## config.mk

```make
export PLATFORM = asap7
export DESIGN_NAME = product_accumulator
export DESIGN_NICKNAME = d
export VERILOG_FILES = /design/src/rtl/product_accumulator_pkg.sv /design/src/rtl/product_accumulator.sv
export SDC_FILE = /design/constraint.sdc
export NUM_CORES = 1
export LEC_CHECK = 0
export BUFFER_PORTS_ARGS = -buffer_cell BUFx4_ASAP7_75t_R
export CAP_MARGIN = 20
export CORE_ASPECT_RATIO = 0.7
export CORE_MARGIN = 2
export CORE_UTILIZATION = 52
export CORNER = TC
export CTS_BUF_LIST = BUFx2_ASAP7_75t_R BUFx4_ASAP7_75t_R BUFx8_ASAP7_75t_R
export DETAILED_ROUTE_END_ITERATION = 12
export GPL_ROUTABILITY_DRIVEN = 0
export GPL_TIMING_DRIVEN = 1
export PLACE_DENSITY = 0.76
export SETUP_SLACK_MARGIN = 10.0
export SYNTH_ARGS = -nofsm -noshare
export SYNTH_HDL_FRONTEND = slang
export SYNTH_SLANG_ARGS = --single-unit
```

## constraint.sdc

```tcl
# times in ps, capacitances in fF
create_clock -name clk -period 350 [get_ports clk]
set_input_delay 52.5 -clock clk [delete_from_list [all_inputs] [get_ports clk]]
set_output_delay 52.5 -clock clk [all_outputs]
set_load 5 [all_outputs]
```

## src/rtl/product_accumulator_pkg.sv

```systemverilog
// Shared definitions for product_accumulator.
// Holds the default width constants and the two-state FSM encoding.
package product_accumulator_pkg;

  localparam int unsigned DEF_PARALLELISM = 8;
  localparam int unsigned DEF_GUARD_BITS  = 8;
  localparam int unsigned DEF_CNT_WIDTH   = 8;

  typedef enum logic {
    ST_ACCUM = 1'b0,
    ST_HOLD  = 1'b1
  } acc_state_e;

endpackage

```

## src/rtl/product_accumulator.sv

```systemverilog
// product_accumulator: sums a sequence of unsigned products from an upstream
// multiplier, then holds the sum until the consumer takes it.
//
// Ports
//   clk        : clock, rising edge
//   rst        : synchronous active-high reset
//   in_valid   : product beat present
//   in_ready   : beat accepted this cycle (decoded from state)
//   product    : 2*PARALLELISM-bit unsigned product
//   in_last    : final beat of the sequence, qualified by in_valid
//   out_valid  : result held and valid (decoded from state)
//   out_ready  : consumer accepts the result
//   acc_out    : sum of the sequence, mod 2^ACC_WIDTH
//   beat_count : beats in the sequence, saturating
//   overflow   : sticky carry out of the accumulator during the sequence
module product_accumulator
  import product_accumulator_pkg::*;
#(
  parameter int unsigned PARALLELISM = DEF_PARALLELISM,
  parameter int unsigned GUARD_BITS  = DEF_GUARD_BITS,
  parameter int unsigned CNT_WIDTH   = DEF_CNT_WIDTH
) (
  input  logic                                 clk,
  input  logic                                 rst,
  input  logic                                 in_valid,
  output logic                                 in_ready,
  input  logic [2*PARALLELISM-1:0]             product,
  input  logic                                 in_last,
  output logic                                 out_valid,
  input  logic                                 out_ready,
  output logic [2*PARALLELISM+GUARD_BITS-1:0]  acc_out,
  output logic [CNT_WIDTH-1:0]                 beat_count,
  output logic                                 overflow
);

  localparam int unsigned ACC_WIDTH = 2*PARALLELISM + GUARD_BITS;
  localparam int unsigned SUM_WIDTH = ACC_WIDTH + 1;

  acc_state_e r_state;
  acc_state_e w_state_nxt;

  logic [ACC_WIDTH-1:0] r_acc;
  logic [CNT_WIDTH-1:0] r_cnt;
  logic                 r_ovf;

  logic                 w_accept;
  logic                 w_drain;
  logic [SUM_WIDTH-1:0] w_sum;
  logic                 w_cnt_sat;

  assign w_accept  = in_valid && (r_state == ST_ACCUM);
  assign w_drain   = out_ready && (r_state == ST_HOLD);
  // Extra top bit captures the carry out of the accumulator.
  assign w_sum     = SUM_WIDTH'(r_acc) + SUM_WIDTH'(product);
  assign w_cnt_sat = (r_cnt == {CNT_WIDTH{1'b1}});

  // State register.
  always_ff @(posedge clk) begin
    if (rst) begin
      r_state <= ST_ACCUM;
    end else begin
      r_state <= w_state_nxt;
    end
  end

  // Next-state logic.
  always_comb begin
    w_state_nxt = r_state;
    case (r_state)
      ST_ACCUM: if (w_accept && in_last) w_state_nxt = ST_HOLD;
      ST_HOLD:  if (out_ready)           w_state_nxt = ST_ACCUM;
      default:                           w_state_nxt = ST_ACCUM;
    endcase
  end

  // Handshake outputs depend on the state register only.
  always_comb begin
    in_ready  = 1'b0;
    out_valid = 1'b0;
    case (r_state)
      ST_ACCUM: in_ready  = 1'b1;
      ST_HOLD:  out_valid = 1'b1;
      default:  in_ready  = 1'b0;
    endcase
  end

  // Accumulator datapath; frozen in HOLD until the result drains.
  always_ff @(posedge clk) begin
    if (rst) begin
      r_acc <= '0;
      r_cnt <= '0;
      r_ovf <= 1'b0;
    end else if (w_drain) begin
      r_acc <= '0;
      r_cnt <= '0;
      r_ovf <= 1'b0;
    end else if (w_accept) begin
      r_acc <= w_sum[ACC_WIDTH-1:0];
      if (!w_cnt_sat) r_cnt <= r_cnt + CNT_WIDTH'(1);
      if (w_sum[ACC_WIDTH]) r_ovf <= 1'b1;
    end
  end

  assign acc_out    = r_acc;
  assign beat_count = r_cnt;
  assign overflow   = r_ovf;

endmodule

```

==> impl_metrics.toml, run 1 <==
[synthesis]
syn_area_sq_um = 38.6
synth_area_leaders = "DFFHQNx1, XNOR2x2, AND2x2"
synthArstFlopShare_pct = 0
yosysUniqueCellTypes = 36
synth_top_area_share_pct = 25.7
synth.most_common_cell = "INVx1"
synth_cells = 319
syn_nets = 341
yosysWarnings = 1
avgSynthCellArea_sq_um = 0.121
ys_seq_area_share_pct = 25.7
synth_seq_cells = 34
yosysTopAreaCell = "DFFHQNx1"
synth_top_cells_by_count = "INVx1, DFFHQNx1, AND2x2"
ys.flop_type = "DFFHQNx1"

[floorplan]
rows = 26
die-area_sq_um = 160
chipWidth_um = 14.3
start_util_pct = 53.8
num_io_pins = 56
dieHeight_um = 11.2
core-area_sq_um = 71.6

[sta]
finalSetupViolations = 2
hold_violations = 0
rsz0062_at_grt = "yes"
relSlewSlack_pct = 54.3
fmax_mhz = 2810
setup_ws_ps = -6.01
tns_ps = -6.40
slew_viol_final = 0
min_period_ps = 356
timing.final.crit_share_pct = 102
skew_ps = 5.40
worstMarginPinSlew_ps = 146

[hold_path]
hp-class = "in -> reg"

[clock_network]
cts_tree = "done"
cts_buffer_depth = 2
clock_latency_ps = 53
clock-root-buffer = "BUFx2"
cts_made_buffers = 5
cts_sinks = 34
clkTransAtPathRegs_ps = 31
htree_levels = 2
hold_buffers = 0

[global_routing]
use_m2_pct = 14.3
first_global_vias = 2931
grtUsagem3_pct = 11.7
top_usage_layer = "M2"
grt_first_pass_wirelength_um = 1370
grt_max_degree = 29
grt.overflow.total = 0
grtUsagem4_pct = 2.73
grt.total_usage_pct = 6.30

[route]
wire_per_inst_um = 1.88
wl_um = 831
drc_errors = 0
dr.pass1.iters = 3
vias = 3087
final_antenna_net_count = 0
avgViaCountPerCell = 6.97
drt_iter0_drc = 49

[critical_path]
critPathArrivalTime_ps = 399
cp_data_required_time_ps = 393
timing.rr.end = "acc_out[12]$_SDFFE_PP0P_"
r2r_slack_ps = -6
startpoint = "acc_out[0]$_SDFFE_PP0P_"
ff2ff_path_depth = 11
reg2reg_from = "acc_out[0]$_SDFFE_PP0P_"
critPathLaunchType = "flip-flop"
crit_type = "reg -> reg"
worstSetupEndpoint = "acc_out[12]$_SDFFE_PP0P_"
cp_max_fo = 3
worst_setup_path_end_kind = "flip-flop"

[power]
intPower_mw = 0.235
seqPwrFrac_pct = 37.5
power_density_nw_per_um2 = 7590
clockPowerShare_pct = 18.8
p_switching_mw = 0.125
cellLeakagePower_nw = 46.6
netSwitchingFraction_pct = 34.7
ir_drop_mv = 2.86
p_comb_share_pct = 43.8

[place]
placed_area_sq_um = 46.5
io_buffers = 55
dp_slack_ps = -13.8
dpl.hpwl_um = 672

[cells_and_area]
nNetsFinal = 412
regArea_sq_um = 9.93
diodes = 0
multi_input_comb_area_sq_um = 26.1
drive_above_1_share_pct = 49.1
area.growth.synth_to_final_pct = 23.1
stdcell_area_sq_um = 47.4
fillers = 418
fin_util_pct = 66.2

[flow_run]
drv_cap = 0

[status]
failed_checks = "setup timing"
status = "finished with violations"
[cells in the final DEF, fill, tap and decap left out, types with 8 or more instances in the layout]
cell	n
AND2x2	31
AND3x1	19
AO21x1	12
BUFx3	17
BUFx4	55
DFFHQNx1	33
INVx1	34
INVx2	8
NAND2x1	11
OA211x2	11
OA21x2	9
OAI21x1	14
OR2x2	9
OR3x1	27
XNOR2x2	25
[flip-flops by register name, indices dropped and copies added (netlist names)]
| signal | count |
|---|---|
| acc_out | 24 |
| beat_count | 8 |
| overflow | 1 |
| r_state | 1 |
[routing by layer]
metal / wire (um) / vias up
M1: - / 1238
M2: 346 / 1653
M3: 369 / 160
M4: 79 / 36
M5: 36 / 0
M6: 0 / 0
M7: 0 / -
[stage by stage]
stage                     hold WS [ps]  instances  power, mW
after floorplan                   51.9        319      0.257
after global routing              39.3        443      0.371
after global placement            53.8        433      0.294
after detailed placement          54.6        433      0.295
after CTS                         40.4        441      0.359
final                             41.7        443      0.360
[area by class of cell]
| type | count | area share [%] |
|---|---|---|
| Tap cell | 52 | 3.20 |
| Timing Repair Buffer | 73 | 15.3 |
| Sequential cell | 34 | 20.9 |
| Clock buffer | 7 | 1.29 |
| Inverter | 42 | 4.18 |
| Multi-Input combinational cell | 234 | 55.0 |
| Clock inverter | 1 | 0.123 |
[critical path: stages (launching register included)]
cell	delay [ps]
DFFHQNx1	63
INVx2	14
AND2x4	21
FAx1	24
INVx1	19
MAJx2	31
MAJx2	30
AO21x2	30
AO221x1	32
XOR2x2	36
AND3x1	25
OA21x2	21
[how the worst min path moves through the flow]
| stage | to | startpoint | depth (start not counted) | slack [ps] |
|---|---|---|---|---|
| 2_1_floorplan | overflow$_SDFFE_PP0P_ | overflow$_SDFFE_PP0P_ | 1 | 52 |
| 3_3_place_gp | overflow$_SDFFE_PP0P_ | overflow$_SDFFE_PP0P_ | 1 | 54 |
| 3_5_place_dp | overflow$_SDFFE_PP0P_ | overflow$_SDFFE_PP0P_ | 1 | 55 |
| 4_1_cts | r_state$_SDFF_PP0_ | in_last | 3 | 40 |
| 5_1_grt | r_state$_SDFF_PP0_ | in_last | 3 | 39 |
| 6_report | r_state$_SDFF_PP0_ | in_last | 3 | 42 |
[power groups by stage]
stage | Combinational (mW) | Sequential (mW) | Clock [mW]
after global routing | 0.164 | 0.135 | 0.0719
final | 0.158 | 0.135 | 0.0676
after floorplan | 0.117 | 0.140 | 0
after detailed placement | 0.155 | 0.140 | 0
after CTS | 0.156 | 0.135 | 0.0684
after global placement | 0.154 | 0.140 | 0
[cell families after synthesis]
kind of cell	Yosys count	share of synthesized area [%]
simple gates	121	28.4
compound gates	75	23.3
buf+inv	51	6.81
flops	34	25.7
xor+xnor	32	13.5
fa+ha+maj	6	2.23
[repair_timing]
item                                    CTS  global route
pin swaps                                 6            14
endpoints found under the setup margin    9            12
setup buffers                             0             3
resized for setup                         1             3
No activity file was read; power rests on OpenSTA's default activity.
==> run 2, diff against run 1 <==
--- a/config.mk
+++ b/config.mk
@@ -19,2 +19,3 @@
 export SETUP_SLACK_MARGIN = 10.0
+export SKIP_CTS_REPAIR_TIMING = 1
 export SYNTH_ARGS = -nofsm -noshare
--- a/constraint.sdc
+++ b/constraint.sdc
@@ -4,2 +4,2 @@
 set_output_delay 52.5 -clock clk [all_outputs]
-set_load 5 [all_outputs]
+set_load 2 [all_outputs]
==> impl_metrics.toml, run 2 (same netlist as run 1, synthesis figures left out) <==
[cells_and_area]
drive_above_1_share_pct = 48.5
area.growth.synth_to_final_pct = 22.7
multi_input_comb_area_sq_um = 26.1
nNetsFinal = 411
largest_reg_flops = 24
layout_commonest_cell = "BUFx4"
fin_util_pct = 66.0
fillers = 377
regArea_sq_um = 9.93
diodes = 0
most-common-layout-cells = "BUFx4, INVx1, DFFHQNx1, AND2x2, OR3x1"
fin_cells = 442

[global_routing]
grt_first_pass_wirelength_um = 1320
grt_max_degree = 29
grt.total_usage_pct = 6.24
first_global_vias = 2769
grt.overflow.total = 0

[clock_network]
cts_tree = "done"
cts_buffer_depth = 2
clkTransAtPathRegs_ps = 38
cts_made_buffers = 5
cts_sinks = 34
htree_levels = 2
clock-root-buffer = "BUFx2"
clock_latency_ps = 55

[power]
netSwitchingFraction_pct = 33.9
p_switching_mw = 0.119
power_mw = 0.351
power_density_nw_per_um2 = 7420
seqPwrFrac_pct = 38.5
p_comb_share_pct = 41.7
clockPowerShare_pct = 19.8
ir_drop_mv = 2.83
intPower_mw = 0.232
cellLeakagePower_nw = 46.4

[sta]
skew_ps = 6.14
slew_viol_final = 0
fmax_mhz = 2810
worstMarginPinSlew_ps = 143
finalSetupViolations = 1
setup_ws_ps = -6.01
min_period_ps = 356
relSlewSlack_pct = 55.3
timing.final.crit_share_pct = 102
hold_violations = 0
rsz0062_at_grt = "yes"

[route]
drt_iter0_drc = 63
wl_um = 818
dr.pass1.iters = 4
avgViaCountPerCell = 6.95
drc_errors = 0
wl_m3_um = 355
wire_per_inst_um = 1.85
final_antenna_net_count = 0
vias = 3073
m2Wirelength_um = 340
wl_m4_um = 82

[hold_path]
hp-class = "in -> reg"
min_path_cells = 3
min_from = "in_last"

[floorplan]
die-area_sq_um = 160
num_io_pins = 56
chipWidth_um = 14.3
start_util_pct = 53.8
core-area_sq_um = 71.6
rows = 26
dieHeight_um = 11.2

[critical_path]
reg2reg_from = "acc_out[0]$_SDFFE_PP0P_"
critPathArrivalTime_ps = 401
startpoint = "acc_out[0]$_SDFFE_PP0P_"
ff2ff_path_depth = 11
worst_setup_path_end_kind = "flip-flop"
crit_type = "reg -> reg"
cp_max_fo = 3
cp_data_required_time_ps = 395
critPathLaunchType = "flip-flop"

[status]
failed_checks = "setup timing"
status = "finished with violations"

[place]
io_buffers = 55
placed_cells_incl_taps = 431
dpl.hpwl_um = 655

[flow_run]
drv_cap = 0
## run 2: worst paths after layout
check	to	slack (ps)
hold reg to reg	overflow$_SDFFE_PP0P_	53
setup reg to reg	acc_out[12]$_SDFFE_PP0P_	-6
hold / removal	r_state$_SDFF_PP0_	34
setup / recovery	acc_out[12]$_SDFFE_PP0P_	-6
## run 2: critical path, cell delays in order, from the launching register on
cell,delay [ps]
DFFHQNx1,63
INVx2,14
AND2x4,21
FAx1,24
INVx1,19
MAJx2,31
MAJx2,31
AO21x1,27
AO221x1,34
XOR2x2,36
AND3x1,24
OA21x2,22
## run 2: power groups by stage
stage	combinational, mW	clock, mW	sequential, mW
final	0.146	0.0693	0.135
after global routing	0.153	0.0738	0.136
after CTS	0.146	0.0704	0.135
after detailed placement	0.145	0	0.140
after global placement	0.144	0	0.140
after floorplan	0.109	0	0.139
## run 2: per-stage QoR
stage	area (sq um)	setup TNS (ps)	worst slack, ps	hold WS (ps)
2_1_floorplan	38.6	-5.99	-5.23	51.9
3_3_place_gp	46.3	-36.2	-13.3	53.4
3_5_place_dp	46.3	-66.9	-16.5	54.1
4_1_cts	47.0	-14.9	-6.62	34.2
5_1_grt	47.3	-42.7	-14.1	30.6
6_report	47.3	-6.01	-6.01	34.0
## run 2: final cells by class
cell class	instances	share of cell area (%)
clock buffers	6	1.14
flip-flops and latches	34	21.0
well taps	52	3.21
inverters	42	4.16
clock inverters	2	0.308
multi-input cells	234	55.2
repair buffers	72	15.0
## run 2: routing by layer
layer,share of wire (%),track usage [%]
M7,0,0
M6,0,0
M5,4.8,2.09
M4,10,2.78
M3,43,11.2
M2,42,14.4
==> run 3, diff against run 2 <==
--- a/config.mk
+++ b/config.mk
@@ -18,3 +18,3 @@
 export PLACE_DENSITY = 0.76
-export SETUP_SLACK_MARGIN = 10.0
+export SETUP_SLACK_MARGIN = 15.0
 export SKIP_CTS_REPAIR_TIMING = 1
==> constraint.sdc (replaced) <==
# times in ps, capacitances in fF
create_clock -name clk -period 350 [get_ports clk]
set_input_delay 105 -clock clk [delete_from_list [all_inputs] [get_ports clk]]
set_output_delay 105 -clock clk [all_outputs]
set_load 2 [all_outputs]
==> impl_metrics.toml, run 3 (same netlist as run 1, synthesis figures left out) <==
[status]
status = "finished with violations"
failed_checks = "setup timing"

[route]
drt_iter0_drc = 79
m2Wirelength_um = 358
drc_errors = 0
final_antenna_net_count = 0
dr.pass1.iters = 3
avgViaCountPerCell = 6.92
wl_m3_um = 373
wire_per_inst_um = 1.83
vias = 3246
wl_m4_um = 93
wl_um = 859

[global_routing]
first_global_vias = 2946
grtUsagem3_pct = 11.5
grt_first_pass_wirelength_um = 1380
grt.overflow.total = 0
grt.total_usage_pct = 6.46
grtUsagem4_pct = 2.49
use_m2_pct = 15.4
top_usage_layer = "M2"
grt_max_degree = 20

[cells_and_area]
stdcell_area_sq_um = 49.8
nNetsFinal = 438
largest_reg_flops = 24
most-common-layout-cells = "BUFx4, BUFx3, INVx1, DFFHQNx1, AND2x2"
area.growth.synth_to_final_pct = 29.1
layout_commonest_cell = "BUFx4"
drive_above_1_share_pct = 52.3
diodes = 0

[sta]
min_period_ps = 361
tns_ps = -15.0
worstMarginPinSlew_ps = 85.9
whs_ps = 52.3
relSlewSlack_pct = 73.2
rsz0062_at_grt = "yes"
fmax_mhz = 2770
setup_ws_ps = -10.7
finalSetupViolations = 2
skew_ps = 4.87
timing.final.crit_share_pct = 103
slew_viol_final = 0
hold_violations = 0

[critical_path]
critPathLaunchType = "flip-flop"
cp_max_fo = 3
cp_top_family = "adder cells"
slowest_delay_ps = 63
cp_data_required_time_ps = 393
cp_common_cell = "MAJx2"
crit_type = "reg -> reg"
critPathArrivalTime_ps = 404
worst_setup_path_end_kind = "flip-flop"
crit_slowest_cell = "DFFHQNx1"
crit_chain = "INVx2 -> AND2x4 -> FAx1 -> INVx1 -> MAJx2 -> MAJx2 -> AO21x2 -> AO221x1 -> XOR2x2 -> AND3x1 -> OA21x2"
path_buf_inv = 2

[flow_run]
drv_cap = 0

[clock_network]
cts_tree = "done"
clock-root-buffer = "BUFx2"
clock_latency_ps = 53
htree_levels = 2
cts_made_buffers = 5
cts_buffer_depth = 2
cts_sinks = 34
clkTransAtPathRegs_ps = 34

[power]
ir_drop_mv = 2.87
power_mw = 0.362
power_density_nw_per_um2 = 7280
cellLeakagePower_nw = 49.6

[place]
dp_slack_ps = -66.5
placed_area_sq_um = 48.8
io_buffers = 55
dpl.hpwl_um = 701

[floorplan]
die-area_sq_um = 160
num_io_pins = 56
chipWidth_um = 14.3
dieHeight_um = 11.2
core-area_sq_um = 71.6
rows = 26
start_util_pct = 53.8

[hold_path]
hp-class = "reg -> reg"
==> run 3: changes by cell type in the layout (fill, tap and decap cells not counted), sizes merged <==
| cell | change |
|---|---|
| INV | -1 |
| BUF | +28 |
==> run 3: layout make-up <==
type / instances / area (sq um)
Multi-Input combinational cell: 234 / 26.2
Timing Repair Buffer: 99 / 9.52
Tap cell: 52 / 1.52
Sequential cell: 34 / 9.93
Clock inverter: 1 / 0.0583
Fill cell: 411 / 21.9
Inverter: 42 / 1.98
Clock buffer: 7 / 0.612
==> run 3: worst paths after layout <==
kind / start / end / slack (ps) / cells past startpoint
max: acc_out[0]$_SDFFE_PP0P_ / acc_out[12]$_SDFFE_PP0P_ / -11 / 11
min: overflow$_SDFFE_PP0P_ / overflow$_SDFFE_PP0P_ / 52 / 1
max reg2reg: acc_out[0]$_SDFFE_PP0P_ / acc_out[12]$_SDFFE_PP0P_ / -11 / 11
min reg2reg: overflow$_SDFFE_PP0P_ / overflow$_SDFFE_PP0P_ / 52 / 1
==> run 3: where the power goes <==
| group | switching [mW] | internal, mW | total, mW | leakage, nW |
|---|---|---|---|---|
| clock | 0.0408 | 0.0276 | 0.0684 | 0.699 |
| sequential | 0.0100 | 0.125 | 0.136 | 7.60 |
| combinational | 0.0689 | 0.0894 | 0.158 | 41.3 |
| total | 0.120 | 0.242 | 0.362 | 49.6 |
==> run 3: layer usage <==
metal / vias to the layer above / share of wire [%]
M7: - / 0
M6: 0 / 0
M5: 0 / 3.8
M4: 39 / 11
M3: 193 / 43
M2: 1723 / 42
M1: 1291 / -
==> run 3: metrics by stage <==
| step | util, % | std cells |
|---|---|---|
| after floorplan | - | 319 |
| after global placement | 68.1 | 458 |
| after detailed placement | 68.1 | 458 |
| after CTS | 69.0 | 466 |
| after global routing | 69.5 | 469 |
| final | 69.5 | 469 |
